**src/rtl/niosii_system_sysid_arbiter_pkg.sv**
```systemverilog
`default_nettype none
// ============================================================================
//  Module      : niosii_system_sysid_arb_pkg
//  Description : Shared types and constants for the system-ID slave arbiter.
//                Holds the arbiter state encoding, the system-ID data width,
//                the word addresses of the slave, and an index-width helper.
//  Revision    : 1.0 - initial release
// ============================================================================
package niosii_system_sysid_arb_pkg;

    localparam int   SID_DATA_W  = 32;
    localparam logic SID_ID_WORD = 1'b0;   // word 0: system ID
    localparam logic SID_TS_WORD = 1'b1;   // word 1: build timestamp

    typedef enum logic [1:0] {
        ST_BOOT  = 2'd0,
        ST_IDLE  = 2'd1,
        ST_ISSUE = 2'd2,
        ST_RESP  = 2'd3
    } arb_state_t;

    // Width of a requester index; kept at least 1 so a single-requester
    // build still has a legal vector.
    function automatic int idx_width(input int n);
        return (n > 1) ? $clog2(n) : 1;
    endfunction

endpackage
`default_nettype wire

```
**src/rtl/niosii_system_sysid_arbiter_rr_pick.sv**
```systemverilog
`default_nettype none
// ============================================================================
//  Module      : niosii_system_rr_pick
//  Description : Combinational round-robin picker. Returns the lowest
//                requesting index at or after ptr, wrapping to the lowest
//                requesting index overall when none lies at or after ptr.
//  Ports       : req   in  NUM_REQ  request vector
//                ptr   in  IDX_W    round-robin start position
//                any   out 1        at least one request is set
//                grant out IDX_W    winning index (0 when any = 0)
//  Revision    : 1.0 - initial release
// ============================================================================
module niosii_system_rr_pick
    import niosii_system_sysid_arb_pkg::*;
#(
    parameter int NUM_REQ = 2,
    parameter int IDX_W   = idx_width(NUM_REQ)
) (
    input  logic [NUM_REQ-1:0] req,
    input  logic [IDX_W-1:0]   ptr,
    output logic               any,
    output logic [IDX_W-1:0]   grant
);

    always_comb begin
        any   = |req;
        grant = '0;
        // Wrap case first: lowest requesting index overall. Descending
        // iteration leaves the lowest match as the final assignment.
        for (int i = NUM_REQ - 1; i >= 0; i--) begin
            if (req[i]) begin
                grant = IDX_W'(i);
            end
        end
        // A request at or after ptr takes precedence over the wrapped one.
        for (int i = NUM_REQ - 1; i >= 0; i--) begin
            if (req[i] && (IDX_W'(i) >= ptr)) begin
                grant = IDX_W'(i);
            end
        end
    end

endmodule
`default_nettype wire

```
**src/rtl/niosii_system_sysid_arbiter.sv**
```systemverilog
`default_nettype none
// ============================================================================
//  Module      : niosii_system_sysid_arbiter
//  Description : Shares one read-only system-ID slave between NUM_REQ
//                Avalon-MM read masters. After reset it reads word 0 once
//                and flags whether it equals EXPECTED_ID; afterwards the
//                requesters are served round-robin, one read per 3 cycles
//                (IDLE -> ISSUE -> RESP).
//  Ports       : clock             in   1            clock
//                reset             in   1            synchronous, active-high
//                req_read          in   NUM_REQ      read strobes
//                req_address       in   NUM_REQ      word address per requester
//                req_waitrequest   out  NUM_REQ      1 = command not accepted
//                req_readdatavalid out  NUM_REQ      1-cycle data pulse
//                req_readdata      out  32*NUM_REQ   requester i at [32i+31:32i]
//                sid_address       out  1            to system-ID slave
//                sid_readdata      in   32           from system-ID slave
//                boot_done         out  1            ID check complete (sticky)
//                id_ok             out  1            word 0 matched EXPECTED_ID
//  Revision    : 1.0 - initial release
// ============================================================================
module niosii_system_sysid_arbiter
    import niosii_system_sysid_arb_pkg::*;
#(
    parameter int                    NUM_REQ     = 2,
    parameter logic [SID_DATA_W-1:0] EXPECTED_ID = 32'h0000_0000
) (
    input  logic                            clock,
    input  logic                            reset,
    input  logic [NUM_REQ-1:0]              req_read,
    input  logic [NUM_REQ-1:0]              req_address,
    output logic [NUM_REQ-1:0]              req_waitrequest,
    output logic [NUM_REQ-1:0]              req_readdatavalid,
    output logic [SID_DATA_W*NUM_REQ-1:0]   req_readdata,
    output logic                            sid_address,
    input  logic [SID_DATA_W-1:0]           sid_readdata,
    output logic                            boot_done,
    output logic                            id_ok
);

    localparam int               IDX_W  = idx_width(NUM_REQ);
    localparam logic [IDX_W-1:0] C_LAST = IDX_W'(NUM_REQ - 1);

    arb_state_t                          r_state;
    arb_state_t                          w_state_nxt;
    logic [IDX_W-1:0]                    r_rr_ptr;
    logic [IDX_W-1:0]                    r_grant;
    logic                                r_addr;
    logic [NUM_REQ-1:0][SID_DATA_W-1:0]  r_data;
    logic                                r_boot_done;
    logic                                r_id_ok;

    logic                                w_any;
    logic [IDX_W-1:0]                    w_pick;

    niosii_system_rr_pick #(
        .NUM_REQ (NUM_REQ),
        .IDX_W   (IDX_W)
    ) u_rr_pick (
        .req     (req_read),
        .ptr     (r_rr_ptr),
        .any     (w_any),
        .grant   (w_pick)
    );

    // ------------------------------------------------------------------
    // State register
    // ------------------------------------------------------------------
    always_ff @(posedge clock) begin
        if (reset) begin
            r_state <= ST_BOOT;
        end else begin
            r_state <= w_state_nxt;
        end
    end

    // ------------------------------------------------------------------
    // Next state and Avalon handshake outputs
    // ------------------------------------------------------------------
    always_comb begin
        w_state_nxt       = r_state;
        req_waitrequest   = '1;
        req_readdatavalid = '0;
        sid_address       = SID_ID_WORD;
        case (r_state)
            ST_BOOT: begin
                w_state_nxt = ST_IDLE;
            end
            ST_IDLE: begin
                if (w_any) begin
                    w_state_nxt = ST_ISSUE;
                end
            end
            ST_ISSUE: begin
                w_state_nxt              = ST_RESP;
                sid_address              = r_addr;
                req_waitrequest[r_grant] = 1'b0;
            end
            ST_RESP: begin
                w_state_nxt                = ST_IDLE;
                req_readdatavalid[r_grant] = 1'b1;
            end
            default: begin
                w_state_nxt = ST_BOOT;
            end
        endcase
    end

    // ------------------------------------------------------------------
    // Datapath: boot check, grant capture, read data, round-robin pointer
    // ------------------------------------------------------------------
    always_ff @(posedge clock) begin
        if (reset) begin
            r_rr_ptr    <= '0;
            r_grant     <= '0;
            r_addr      <= 1'b0;
            r_data      <= '0;
            r_boot_done <= 1'b0;
            r_id_ok     <= 1'b0;
        end else begin
            case (r_state)
                ST_BOOT: begin
                    // sid_address is word 0 here, so sid_readdata is the ID.
                    r_id_ok     <= (sid_readdata == EXPECTED_ID);
                    r_boot_done <= 1'b1;
                end
                ST_IDLE: begin
                    if (w_any) begin
                        r_grant <= w_pick;
                        r_addr  <= req_address[w_pick];
                    end
                end
                ST_ISSUE: begin
                    r_data[r_grant] <= sid_readdata;
                    // The requester after the one just served gets priority.
                    r_rr_ptr <= (r_grant == C_LAST) ? '0 : r_grant + 1'b1;
                end
                default: begin
                end
            endcase
        end
    end

    assign req_readdata = r_data;
    assign boot_done    = r_boot_done;
    assign id_ok        = r_id_ok;

endmodule
`default_nettype wire
```
**config.mk**
```make
export PLATFORM = asap7
export DESIGN_NAME = niosii_system_sysid_arbiter
export DESIGN_NICKNAME = d
export VERILOG_FILES = /design/src/rtl/niosii_system_sysid_arbiter_pkg.sv /design/src/rtl/niosii_system_sysid_arbiter_rr_pick.sv /design/src/rtl/niosii_system_sysid_arbiter.sv
export SDC_FILE = /design/constraint.sdc
export NUM_CORES = 1
export LEC_CHECK = 0
export BUFFER_PORTS_ARGS = -buffer_cell BUFx3_ASAP7_75t_R
export CAP_MARGIN = 20
export CORE_ASPECT_RATIO = 0.75
export CORE_MARGIN = 1
export CORE_UTILIZATION = 35
export CORNER = WC
export CTS_BUF_LIST = BUFx8_ASAP7_75t_R
export CTS_CLUSTER_DIAMETER = 40
export DETAILED_ROUTE_END_ITERATION = 8
export GPL_TIMING_DRIVEN = 0
export PLACE_DENSITY = 0.62
export RECOVER_POWER = 25
export SETUP_SLACK_MARGIN = 50.0
export SYNTH_ARGS = -nofsm -noshare
export SYNTH_HDL_FRONTEND = slang
export SYNTH_HIERARCHICAL = 1
export SYNTH_MINIMUM_KEEP_SIZE = 0
export SYNTH_SLANG_ARGS = --single-unit
```
**constraint.sdc**
```tcl
# times in ps, capacitances in fF
create_clock -name clock -period 561 [get_ports clock]
set_input_delay 112.2 -clock clock [delete_from_list [all_inputs] [get_ports clock]]
set_output_delay 112.2 -clock clock [all_outputs]
set_load 2 [all_outputs]
```
**asap7_excerpts/config.mk**
```make
# From asap7/config.mk (excerpt)
# The design's config.mk overrides what is set with ?=.
export DONT_USE_CELLS          = *x1p*_ASAP7* *xp*_ASAP7*
export DONT_USE_CELLS          += SDF* ICG*
export IO_PLACER_H             ?= M4
export IO_PLACER_V             ?= M5
export MIN_ROUTING_LAYER       ?= M2
export MIN_CLK_ROUTING_LAYER   ?= M4
export MAX_ROUTING_LAYER       ?= M7
```
**asap7_excerpts/tech.lef**
```lef
# From asap7/lef/asap7_tech_1x_201209.lef (excerpt)
LAYER M1
  TYPE ROUTING ;
  DIRECTION VERTICAL ;
  PITCH 0.036 ;
  WIDTH 0.018 ;
END M1
LAYER M2
  TYPE ROUTING ;
  DIRECTION HORIZONTAL ;
  WIDTH 0.018 ;
  PITCH 0.045 0.036 ;
END M2
LAYER M3
  TYPE ROUTING ;
  DIRECTION VERTICAL ;
  PITCH 0.036 ;
  WIDTH 0.018 ;
END M3
LAYER M4
  TYPE ROUTING ;
  DIRECTION HORIZONTAL ;
  PITCH 0.048 ;
  WIDTH 0.024 ;
END M4
LAYER M5
  TYPE ROUTING ;
  DIRECTION VERTICAL ;
  PITCH 0.048 ;
  WIDTH 0.024 ;
END M5
LAYER M6
  TYPE ROUTING ;
  DIRECTION HORIZONTAL ;
  PITCH 0.064 ;
  WIDTH 0.032 ;
END M6
LAYER M7
  TYPE ROUTING ;
  DIRECTION VERTICAL ;
  PITCH 0.064 ;
  WIDTH 0.032 ;
  TYPE ROUTING ;
  DIRECTION VERTICAL ;
END M7
# From asap7/lef/asap7sc7p5t_28_R_1x_220121a.lef (excerpt)
SITE asap7sc7p5t
  CLASS CORE ;
  SIZE 0.054 BY 0.270 ;
END asap7sc7p5t
```
**asap7_excerpts/setRC.tcl**
```tcl
# From asap7/setRC.tcl (excerpt)
# Resistance in kohm and capacitance in fF, per um of wire. Final timing uses extracted values instead.
set_layer_rc -layer M2 -resistance 4.62311E-02 -capacitance 1.84542E-01
set_layer_rc -layer M3 -resistance 3.63251E-02 -capacitance 1.53955E-01
set_layer_rc -layer M4 -resistance 2.03083E-02 -capacitance 1.89434E-01
set_layer_rc -layer M5 -resistance 1.93005E-02 -capacitance 1.71593E-01
set_layer_rc -layer M6 -resistance 1.18619E-02 -capacitance 1.76146E-01
set_layer_rc -layer M7 -resistance 1.25311E-02 -capacitance 1.47030E-01
set_wire_rc -signal -resistance 3.23151E-02 -capacitance 1.73323E-01
set_wire_rc -clock -resistance 5.13971E-02 -capacitance 1.44549E-01
```
**asap7_excerpts/cells.lib**
```liberty
/* Excerpt of the cell library that the flow read, with its values unchanged. It holds, for a
   selection of cell families, the type with the most instances after synthesis of run 1. Some cells
   of the worst setup path after synthesis of run 1 are included. Delay tables are given for some
   arcs of that path, cut to the rows and columns near its slews and loads. Further tables are
   examples, with their first few index points only. All files have the units and conditions of the
   first. Everything else is left out. */
/* asap7/lib/NLDM/asap7sc7p5t_INVBUF_RVT_SS_nldm_220122.lib.gz */
library (asap7sc7p5t_INVBUF_RVT_SS_nldm_211120) {
  delay_model : table_lookup;
  capacitive_load_unit (1,ff);
  leakage_power_unit : "1pW";
  time_unit : "1ps";
  voltage_unit : "1V";
  input_threshold_pct_fall : 50;
  input_threshold_pct_rise : 50;
  nom_temperature : 100;
  nom_voltage : 0.63;
  output_threshold_pct_fall : 50;
  output_threshold_pct_rise : 50;
  slew_lower_threshold_pct_fall : 10;
  slew_lower_threshold_pct_rise : 10;
  slew_upper_threshold_pct_fall : 90;
  slew_upper_threshold_pct_rise : 90;
  operating_conditions (PVT_0P63V_100C) {
    process : 1;
    temperature : 100;
    voltage : 0.63;
  }
  lu_table_template (delay_template_7x7_x1) {
    variable_1 : input_net_transition;
    variable_2 : total_output_net_capacitance;
  }
  cell (BUFx12f_ASAP7_75t_R) {
    area : 0.26244;
    pin (Y) {
      direction : output;
      function : "A";
      max_capacitance : 368.64;
      timing () {
        related_pin : "A";
        timing_sense : positive_unate;
        timing_type : combinational;
        cell_fall (delay_template_7x7_x1) {
          index_1 ("10, 20, 40, 80");
          index_2 ("5.76, 11.52, 23.04");
          values ( \
            "25.4986, 28.969, 34.8363", \
            "29.0593, 32.5401, 38.3437", \
            "35.9052, 39.4659, 45.3064", \
            "45.8674, 49.6192, 55.7432" \
          );
        }
      }
    }
    pin (A) {
      direction : input;
      capacitance : 2.17579;
    }
  }
  cell (INVx1_ASAP7_75t_R) {
    area : 0.04374;
    leakage_power () {
      value : 707.158;
    }
    pin (Y) {
      direction : output;
      function : "!A";
      max_capacitance : 46.08;
    }
    pin (A) {
      direction : input;
      capacitance : 0.578766;
    }
  }
  cell (INVx2_ASAP7_75t_R) {
    area : 0.05832;
    pin (Y) {
      direction : output;
      function : "!A";
      max_capacitance : 92.16;
      timing () {
        related_pin : "A";
        timing_sense : negative_unate;
        timing_type : combinational;
        cell_fall (delay_template_7x7_x1) {
          index_1 ("80, 160");
          index_2 ("1.44, 2.88");
          values ( \
            "23.0666, 31.2309", \
            "31.041, 42.288" \
          );
        }
      }
    }
    pin (A) {
      direction : input;
      capacitance : 1.10936;
    }
  }
}
/* asap7/lib/NLDM/asap7sc7p5t_SEQ_RVT_SS_nldm_220123.lib */
library (asap7sc7p5t_SEQ_RVT_SS_nldm_220123) {
  lu_table_template (delay_template_7x7) {
    variable_1 : input_net_transition;
    variable_2 : total_output_net_capacitance;
  }
  power_lut_template (passive_power_template_7x1) {
    variable_1 : input_transition_time;
  }
  cell (DFFHQNx1_ASAP7_75t_R) {
    area : 0.2916;
    leakage_power () {
      value : 3148.24;
    }
    pin (QN) {
      direction : output;
      function : "IQN";
      max_capacitance : 46.08;
      timing () {
        related_pin : "CLK";
        timing_sense : non_unate;
        timing_type : rising_edge;
        cell_rise (delay_template_7x7) {
          index_1 ("5, 10");
          index_2 ("2.88, 5.76");
          values ( \
            "89.0468, 110.158", \
            "90.8545, 111.962" \
          );
        }
      }
    }
    pin (CLK) {
      direction : input;
      capacitance : 0.446638;
      internal_power () {
        when : "(!D * !QN)";
        fall_power (passive_power_template_7x1) {
          index_1 ("5, 10, 20");
          values ( \
            "0.451302, 0.449199, 0.445102" \
          );
        }
      }
    }
    pin (D) {
      direction : input;
      capacitance : 0.524726;
    }
    ff (IQN,IQNN) {
      clocked_on : "CLK";
      next_state : "!D";
    }
  }
}
/* asap7/lib/NLDM/asap7sc7p5t_SIMPLE_RVT_SS_nldm_211120.lib.gz */
library (asap7sc7p5t_SIMPLE_RVT_SS_nldm_211120) {
  lu_table_template (delay_template_7x7_x1) {
    variable_1 : input_net_transition;
    variable_2 : total_output_net_capacitance;
  }
  power_lut_template (power_template_7x7_x1) {
    variable_1 : input_transition_time;
    variable_2 : total_output_net_capacitance;
  }
  cell (NAND2x1_ASAP7_75t_R) {
    area : 0.08748;
    leakage_power () {
      value : 1019.9;
    }
    pin (Y) {
      direction : output;
      function : "(!A) + (!B)";
      max_capacitance : 46.08;
      internal_power () {
        related_pin : "B";
        rise_power (power_template_7x7_x1) {
          index_1 ("5, 10, 20");
          index_2 ("0.72, 1.44, 2.88");
          values ( \
            "0.154834, 0.159677, 0.1632", \
            "0.148475, 0.154539, 0.158739", \
            "0.143537, 0.146808, 0.152931" \
          );
        }
      }
    }
    pin (A) {
      direction : input;
      capacitance : 0.924899;
    }
    pin (B) {
      direction : input;
      capacitance : 0.924444;
    }
  }
  cell (OR3x1_ASAP7_75t_R) {
    area : 0.08748;
    pin (Y) {
      direction : output;
      function : "(A) + (B) + (C)";
      max_capacitance : 46.08;
      timing () {
        related_pin : "C";
        timing_sense : positive_unate;
        timing_type : combinational;
        cell_fall (delay_template_7x7_x1) {
          index_1 ("20, 40, 80");
          index_2 ("1.44, 2.88");
          values ( \
            "51.8108, 60.8392", \
            "55.4759, 64.4735", \
            "61.5917, 70.8082" \
          );
        }
      }
    }
    pin (A) {
      direction : input;
      capacitance : 0.549179;
    }
    pin (B) {
      direction : input;
      capacitance : 0.510903;
    }
    pin (C) {
      direction : input;
      capacitance : 0.511424;
    }
  }
}
```
# Use of the excerpt's cells after synthesis of run 1
[synth_cell_usage]
columns = ["cell_type", "n", "area_um2"]
rows = [
  ["INVx1", 75, 3.280],
  ["DFFHQNx1", 71, 20.704],
  ["NAND2x1", 68, 5.949],
  ["OR3x1", 5, 0.437],
  ["BUFx12f", 2, 0.525],
  ["INVx2", 1, 0.058],
  ["other types (15)", 173, 17.379],
  ["all cells", 395, 48.333],
]

# Slew, load and delay along the worst setup path after synthesis of run 1
# Ideal clock, no wire load.
[synth_path_start]
path_type = "flip-flop to output port"
launch_clock_arrival_ps = 0.0
[synth_path_arcs]
columns = ["cell_type", "pins", "edge_in_out", "input_slew_ps", "fanout", "output_load_fF", "cell_delay_ps", "out_arrival_ps"]
rows = [
  ["DFFHQNx1", "CLK to QN", "rise to rise", 0.0, 6, 4.49, 99.1, 99.1],
  ["INVx2", "A to Y", "rise to fall", 80.3, 3, 1.52, 23.6, 122.6],
  ["OR3x1", "C to Y", "fall to fall", 25.3, 3, 2.13, 57.1, 179.7],
  ["BUFx6f", "A to Y", "fall to fall", 33.5, 10, 12.13, 43.0, 222.7],
  ["BUFx12f", "A to Y", "fall to fall", 27.7, 10, 6.35, 32.1, 254.8],
]
[synth_path_end]
arrival_ps = 254.8
required_time_ps = 448.8
slack_ps = 194.0

==> impl_metrics.toml, run 1 <==
[outcome]
outcome = "complete, no violations"

[floorplan]
initial_utilization_pct = 35.8
num_io_pins = 109
die_h_um = 12.2
core_area_um2 = 135
die_w_um = 15.6
rows = 37
dieArea_um2 = 190

[drt]
wl_m4_um = 120
via_per_inst = 6.04
ant_nets = 0
dr.pass1.iters = 2
postRouteWirelength_um = 1080
wire_per_inst_um = 1.81
drc = 0
first_iter_violations = 111
wl_m3_um = 443
vias = 3591
wl_m2_um = 465
top_layer = "M5"

[sta]
setup_violations = 0
fin_tns_setup_ps = 0
setup_ws_ps = 54.7
post-route-min-period_ps = 506
fmax_mhz = 1980
hold_violations = 0
max_slew_margin_pct = 64.6
finalClockSkew_ps = 3.28
timing.final.crit_share_pct = 90.3
drv_slew = 0
rsz0062_at_grt = "false"
tightest_slew_ps = 113

[placed_design]
port_buffers = 108
placed_area_um2 = 59.9
globalplace.congestion = 0.534
hpwlAfterDp_um = 831
pre_cts_ws_ps = 147

[setup_path]
path_cells = "INVx1, OR3x1, BUFx2, BUFx12f, BUFx3"
crit_path_max_fanout = 10
cp_slowest_stage_delay_ps = 85
reg2reg_slack_ps = 174
crit_type = "register to output port"
endpoint_kind = "output port"
reg2reg_from = "r_state[0]$_SDFFE_PP0P_"
r2r-end = "req_readdata[56]$_SDFFE_PP0P_"
reg2regPathDepth = 7
startpoint = "r_state[0]$_SDFFE_PP0P_"
required_ps = 449
cp.arrival_ps = 394
worstSetupStartpointType = "register"
crit_slowest_cell = "DFFHQNx1"
cp-endpoint = "req_waitrequest[1]"

[yosys]
synth_sequential_area_ratio_pct = 42.8
syn_area_um2 = 48.3
yosysUniqueCellTypes = 21
synthFlopType = "DFFHQNx1"
async_flop_share_pct = 0
ys_ff_latch = 71
yosys_warnings = 33
syn_area_per_cell_um2 = 0.122
syn_nets = 433
netlist_instances = 395

[worst_hold_path]
hp-class = "primary input to register"

[cts]
insertion_delay_ps = 75
tritoncts = "built"
clock_sinks = 71
clk_pin_slew_ps = 22
ctsLongestPathBuffers = 2
hold_buffers = 0
cts_buffers = 9
cts-root-buf = "BUFx8"
htree_levels = 3

[grt]
grt_pass1_wl_um = 1710
grt_max_degree = 13
grt_pass1_vias = 3508
overflow = 0
grt.total_usage_pct = 7.11

[pwr]
netSwitchingPower_w = 0.0000691
max-vdd-ir-drop_mv = 1.33
p_leak_nw = 1040
power_density_nw_per_um2 = 4450
pwr-share-comb_pct = 17.5
p_sw_share_pct = 25.1
power_frac_clock_pct = 34.5
p_int_w = 0.000205
total_power_w = 0.000275
power_frac_seq_pct = 47.9

[finish]
drive_above_1_share_pct = 54.5
finalInstanceArea_um2 = 61.8
area_delta_synth_final_pct = 27.9
layout_common_cells = "132 x BUFx3, 76 x INVx1, 71 x DFFHQNx1, 68 x NAND2x1, 66 x OA211x2"
diodes = 0
final_common_cell = "BUFx3"
fill_cells = 752
nNetsFinal = 554
utilization_pct = 45.8

[job]
drv_cap = 0
==> cells by family after synthesis <==
family / synth area share, %
buf+inv: 23.4
simple gates: 16.5
compound gates: 17.2
flops: 42.8
==> critical path: cells and delay by family, from the launching register on <==
family,cells,cell delay (ps)
buf+inv,4,175
flops,1,85
simple gates,1,54
==> registers in the layout, summed over array words and instances, names as in the netlist <==
| signal | flops |
|---|---|
| r_grant | 1 |
| boot_done | 1 |
| id_ok | 1 |
| r_state | 2 |
| r_rr_ptr | 1 |
| req_readdata | 64 |
| r_addr | 1 |
==> per-stage QoR <==
step,hold WS (ps),cells
3_3_place_gp,95.0,577
4_1_cts,50.7,593
6_report,52.3,595
3_5_place_dp,99.9,577
5_1_grt,48.8,595
2_1_floorplan,90.8,395
==> power groups by stage <==
stage          clock network, W  logic (W)  registers, W
2_1_floorplan                 0  0.0000315      0.000136
3_3_place_gp                  0  0.0000487      0.000136
3_5_place_dp                  0  0.0000489      0.000136
4_1_cts               0.0000960  0.0000492      0.000132
5_1_grt                0.000100  0.0000509      0.000132
6_report              0.0000950  0.0000483      0.000132
==> final cells by class <==
cell class / count / area [um2] / share of cell area, %
clock buffer: 10 / 1.75 / 2.83
multi-input combinational: 161 / 16.3 / 26.4
inverter: 76 / 3.32 / 5.38
clock inverter: 6 / 0.423 / 0.684
buffer: 87 / 7.92 / 12.8
tap: 74 / 2.16 / 3.49
timing repair buffer: 110 / 9.23 / 14.9
sequential: 71 / 20.7 / 33.5
==> cells in the mapped netlist, types with 2 or more instances <==
cell type  number  share of area (%)
AND2x2          2               0.36
OR4x1           8                1.7
OA21x2          2               0.42
DFFHQNx1       71                 43
INVx1          75                6.8
BUFx3          49                8.9
BUFx6f          7                2.1
NAND2x1        68                 12
OR5x1           2               0.48
OA211x2        66                 16
AO21x1          2               0.36
BUFx2          28                4.2
BUFx12f         2                1.1
AND3x1          2               0.36
OR3x1           5               0.90
==> worst min-delay path by stage <==
stage	from	endpoint	depth (start not counted)
global placement	id_ok$_SDFFE_PP0P_	id_ok$_SDFFE_PP0P_	2
detailed placement	id_ok$_SDFFE_PP0P_	id_ok$_SDFFE_PP0P_	2
finish	reset	r_state[1]$_SDFFE_PP0P_	2
floorplan	id_ok$_SDFFE_PP0P_	id_ok$_SDFFE_PP0P_	2
CTS	reset	r_state[1]$_SDFFE_PP0P_	2
global route	reset	r_state[1]$_SDFFE_PP0P_	2
==> routing by layer <==
layer	vias up	track usage, %
M7	-	0
M5	0	2.68
M6	0	0
M2	1879	16.4
M3	217	12.4
M1	1434	-
M4	61	3.62
==> repair_timing <==
item                                    in CTS  in global routing
endpoints found under the setup margin       0                  1
setup buffers                                0                  2
resized for setup                            0                  0
(Power assumes the default switching activity.)
==> run 2: changes to the inputs <==
--- a/config.mk
+++ b/config.mk
@@ -7,6 +7,8 @@
 export LEC_CHECK = 0
 export BUFFER_PORTS_ARGS = -buffer_cell BUFx3_ASAP7_75t_R
 export CAP_MARGIN = 20
+export CELL_PAD_IN_SITES_DETAIL_PLACEMENT = 1
+export CELL_PAD_IN_SITES_GLOBAL_PLACEMENT = 2
 export CORE_ASPECT_RATIO = 0.75
 export CORE_MARGIN = 1
 export CORE_UTILIZATION = 35
@@ -15,7 +17,7 @@
 export CTS_CLUSTER_DIAMETER = 40
 export DETAILED_ROUTE_END_ITERATION = 8
 export GPL_TIMING_DRIVEN = 0
-export PLACE_DENSITY = 0.62
+export PLACE_DENSITY = 0.9
 export RECOVER_POWER = 25
 export SETUP_SLACK_MARGIN = 50.0
 export SYNTH_ARGS = -nofsm -noshare
==> impl_metrics.toml, run 2 (synthesis results as in run 1) <==
[setup_path]
crit_type = "register to output port"
required_ps = 449
endpoint_kind = "output port"
cp.arrival_ps = 391
crit_path_max_fanout = 10
worstSetupStartpointType = "register"

[cts]
cts-root-buf = "BUFx8"
clk_pin_slew_ps = 21
tritoncts = "built"
cts_resized = 0
ctsLongestPathBuffers = 2
cts_buffers = 9
htree_levels = 3
insertion_delay_ps = 74
clock_sinks = 71

[finish]
largest_reg_flops = 64
final_common_cell = "BUFx3"
area_delta_synth_final_pct = 27.7
diodes = 0
nNetsFinal = 553
drive_above_1_share_pct = 53.9
finalInstanceArea_um2 = 61.7
layout_common_cells = "127 x BUFx3, 78 x INVx1, 71 x DFFHQNx1, 68 x NAND2x1, 66 x OA211x2"

[drt]
wire_per_inst_um = 1.90
via_per_inst = 5.92
first_iter_violations = 72
dr.pass1.iters = 4
ant_nets = 0
vias = 3511
drc = 0
postRouteWirelength_um = 1130

[sta]
finalClockSkew_ps = 3.06
rsz0062_at_grt = "false"
hold_violations = 0
max_slew_margin_pct = 65.4
fmax_mhz = 1990
holdWs_ps = 55.7
post-route-min-period_ps = 503
tightest_slew_ps = 111
drv_slew = 0
setup_violations = 0
timing.final.crit_share_pct = 89.7
fin_tns_setup_ps = 0

[pwr]
max-vdd-ir-drop_mv = 1.24
power_density_nw_per_um2 = 4490
p_leak_nw = 1040
total_power_w = 0.000277

[job]
drv_cap = 0

[placed_design]
globalplace.congestion = 0.543
port_buffers = 108
hpwlAfterDp_um = 886
placed_area_um2 = 59.9

[grt]
grt_max_degree = 11
grt.total_usage_pct = 7.49
overflow = 0
grt_pass1_wl_um = 1800
grt_pass1_vias = 3673

[floorplan]
die_h_um = 12.2
dieArea_um2 = 190
core_area_um2 = 135
die_w_um = 15.6
initial_utilization_pct = 35.8
num_io_pins = 109
rows = 37

[outcome]
outcome = "complete, no violations"

[worst_hold_path]
hp-class = "primary input to register"
-- run 2: cell count changes in the layout (fill, tap and decap cells not counted), sizes merged --
cell	delta
BUF	+1
INV	-3
-- run 2: area by class of cell --
type | count | area, um2
Inverter | 76 | 3.34
Timing Repair Buffer | 109 | 9.08
Buffer | 87 | 7.92
Clock buffer | 12 | 2.10
Clock inverter | 3 | 0.131
Multi-Input combinational cell | 161 | 16.3
Tap cell | 74 | 2.16
Fill cell | 935 | 73.1
Sequential cell | 71 | 20.7
-- run 2: metal layers --
metal	share of wire, %	wire length (um)	vias up	track usage [%]
M7	0	0	-	0
M6	0	0	0	0
M5	4.4	50	0	2.66
M4	8.5	96	63	3.29
M3	42	477	180	13.6
M2	45	504	1837	17.3
M1	-	-	1431	-
-- run 2: final timing paths --
check / start / endpoint / slack (ps) / depth (start not counted)
max: r_grant$_SDFFE_PP0P_ / req_waitrequest[1] / 58 / 4
min: reset / r_state[1]$_SDFFE_PP0P_ / 56 / 2
max reg2reg: r_grant$_SDFFE_PP0P_ / req_readdata[53]$_SDFFE_PP0P_ / 173 / 6
min reg2reg: id_ok$_SDFFE_PP0P_ / id_ok$_SDFFE_PP0P_ / 96 / 2
-- run 2: stage by stage --
stage / instances / utilization (%) / worst slack, ps
finish: 593 / 45.8 / 57.7
global route: 593 / 45.8 / 41.4
CTS: 592 / 46.1 / 59.0
detailed placement: 577 / 44.4 / 143
global placement: 577 / 44.4 / 148
floorplan: 395 / - / 194
-- run 2: timing repair --
| item | 4_1_cts | 5_1_grt |
|---|---|---|
| setup buffers | 0 | 1 |
| setup endpoints to repair | 0 | 1 |
| hold buffers | 0 | 0 |
-- run 2: power by group --
| part | internal [W] | total [W] | leakage, nW | switching [W] |
|---|---|---|---|---|
| logic | 0.0000271 | 0.0000484 | 815 | 0.0000205 |
| clock network | 0.0000572 | 0.0000968 | 40.7 | 0.0000395 |
| registers | 0.000128 | 0.000132 | 184 | 0.00000420 |
-- run 2: worst max-delay path, cell delays in order, from the launching register on --
cell      delay, ps
DFFHQNx1        102
OR3x1            62
BUFx2            69
BUFx12f          46
BUFx3            32
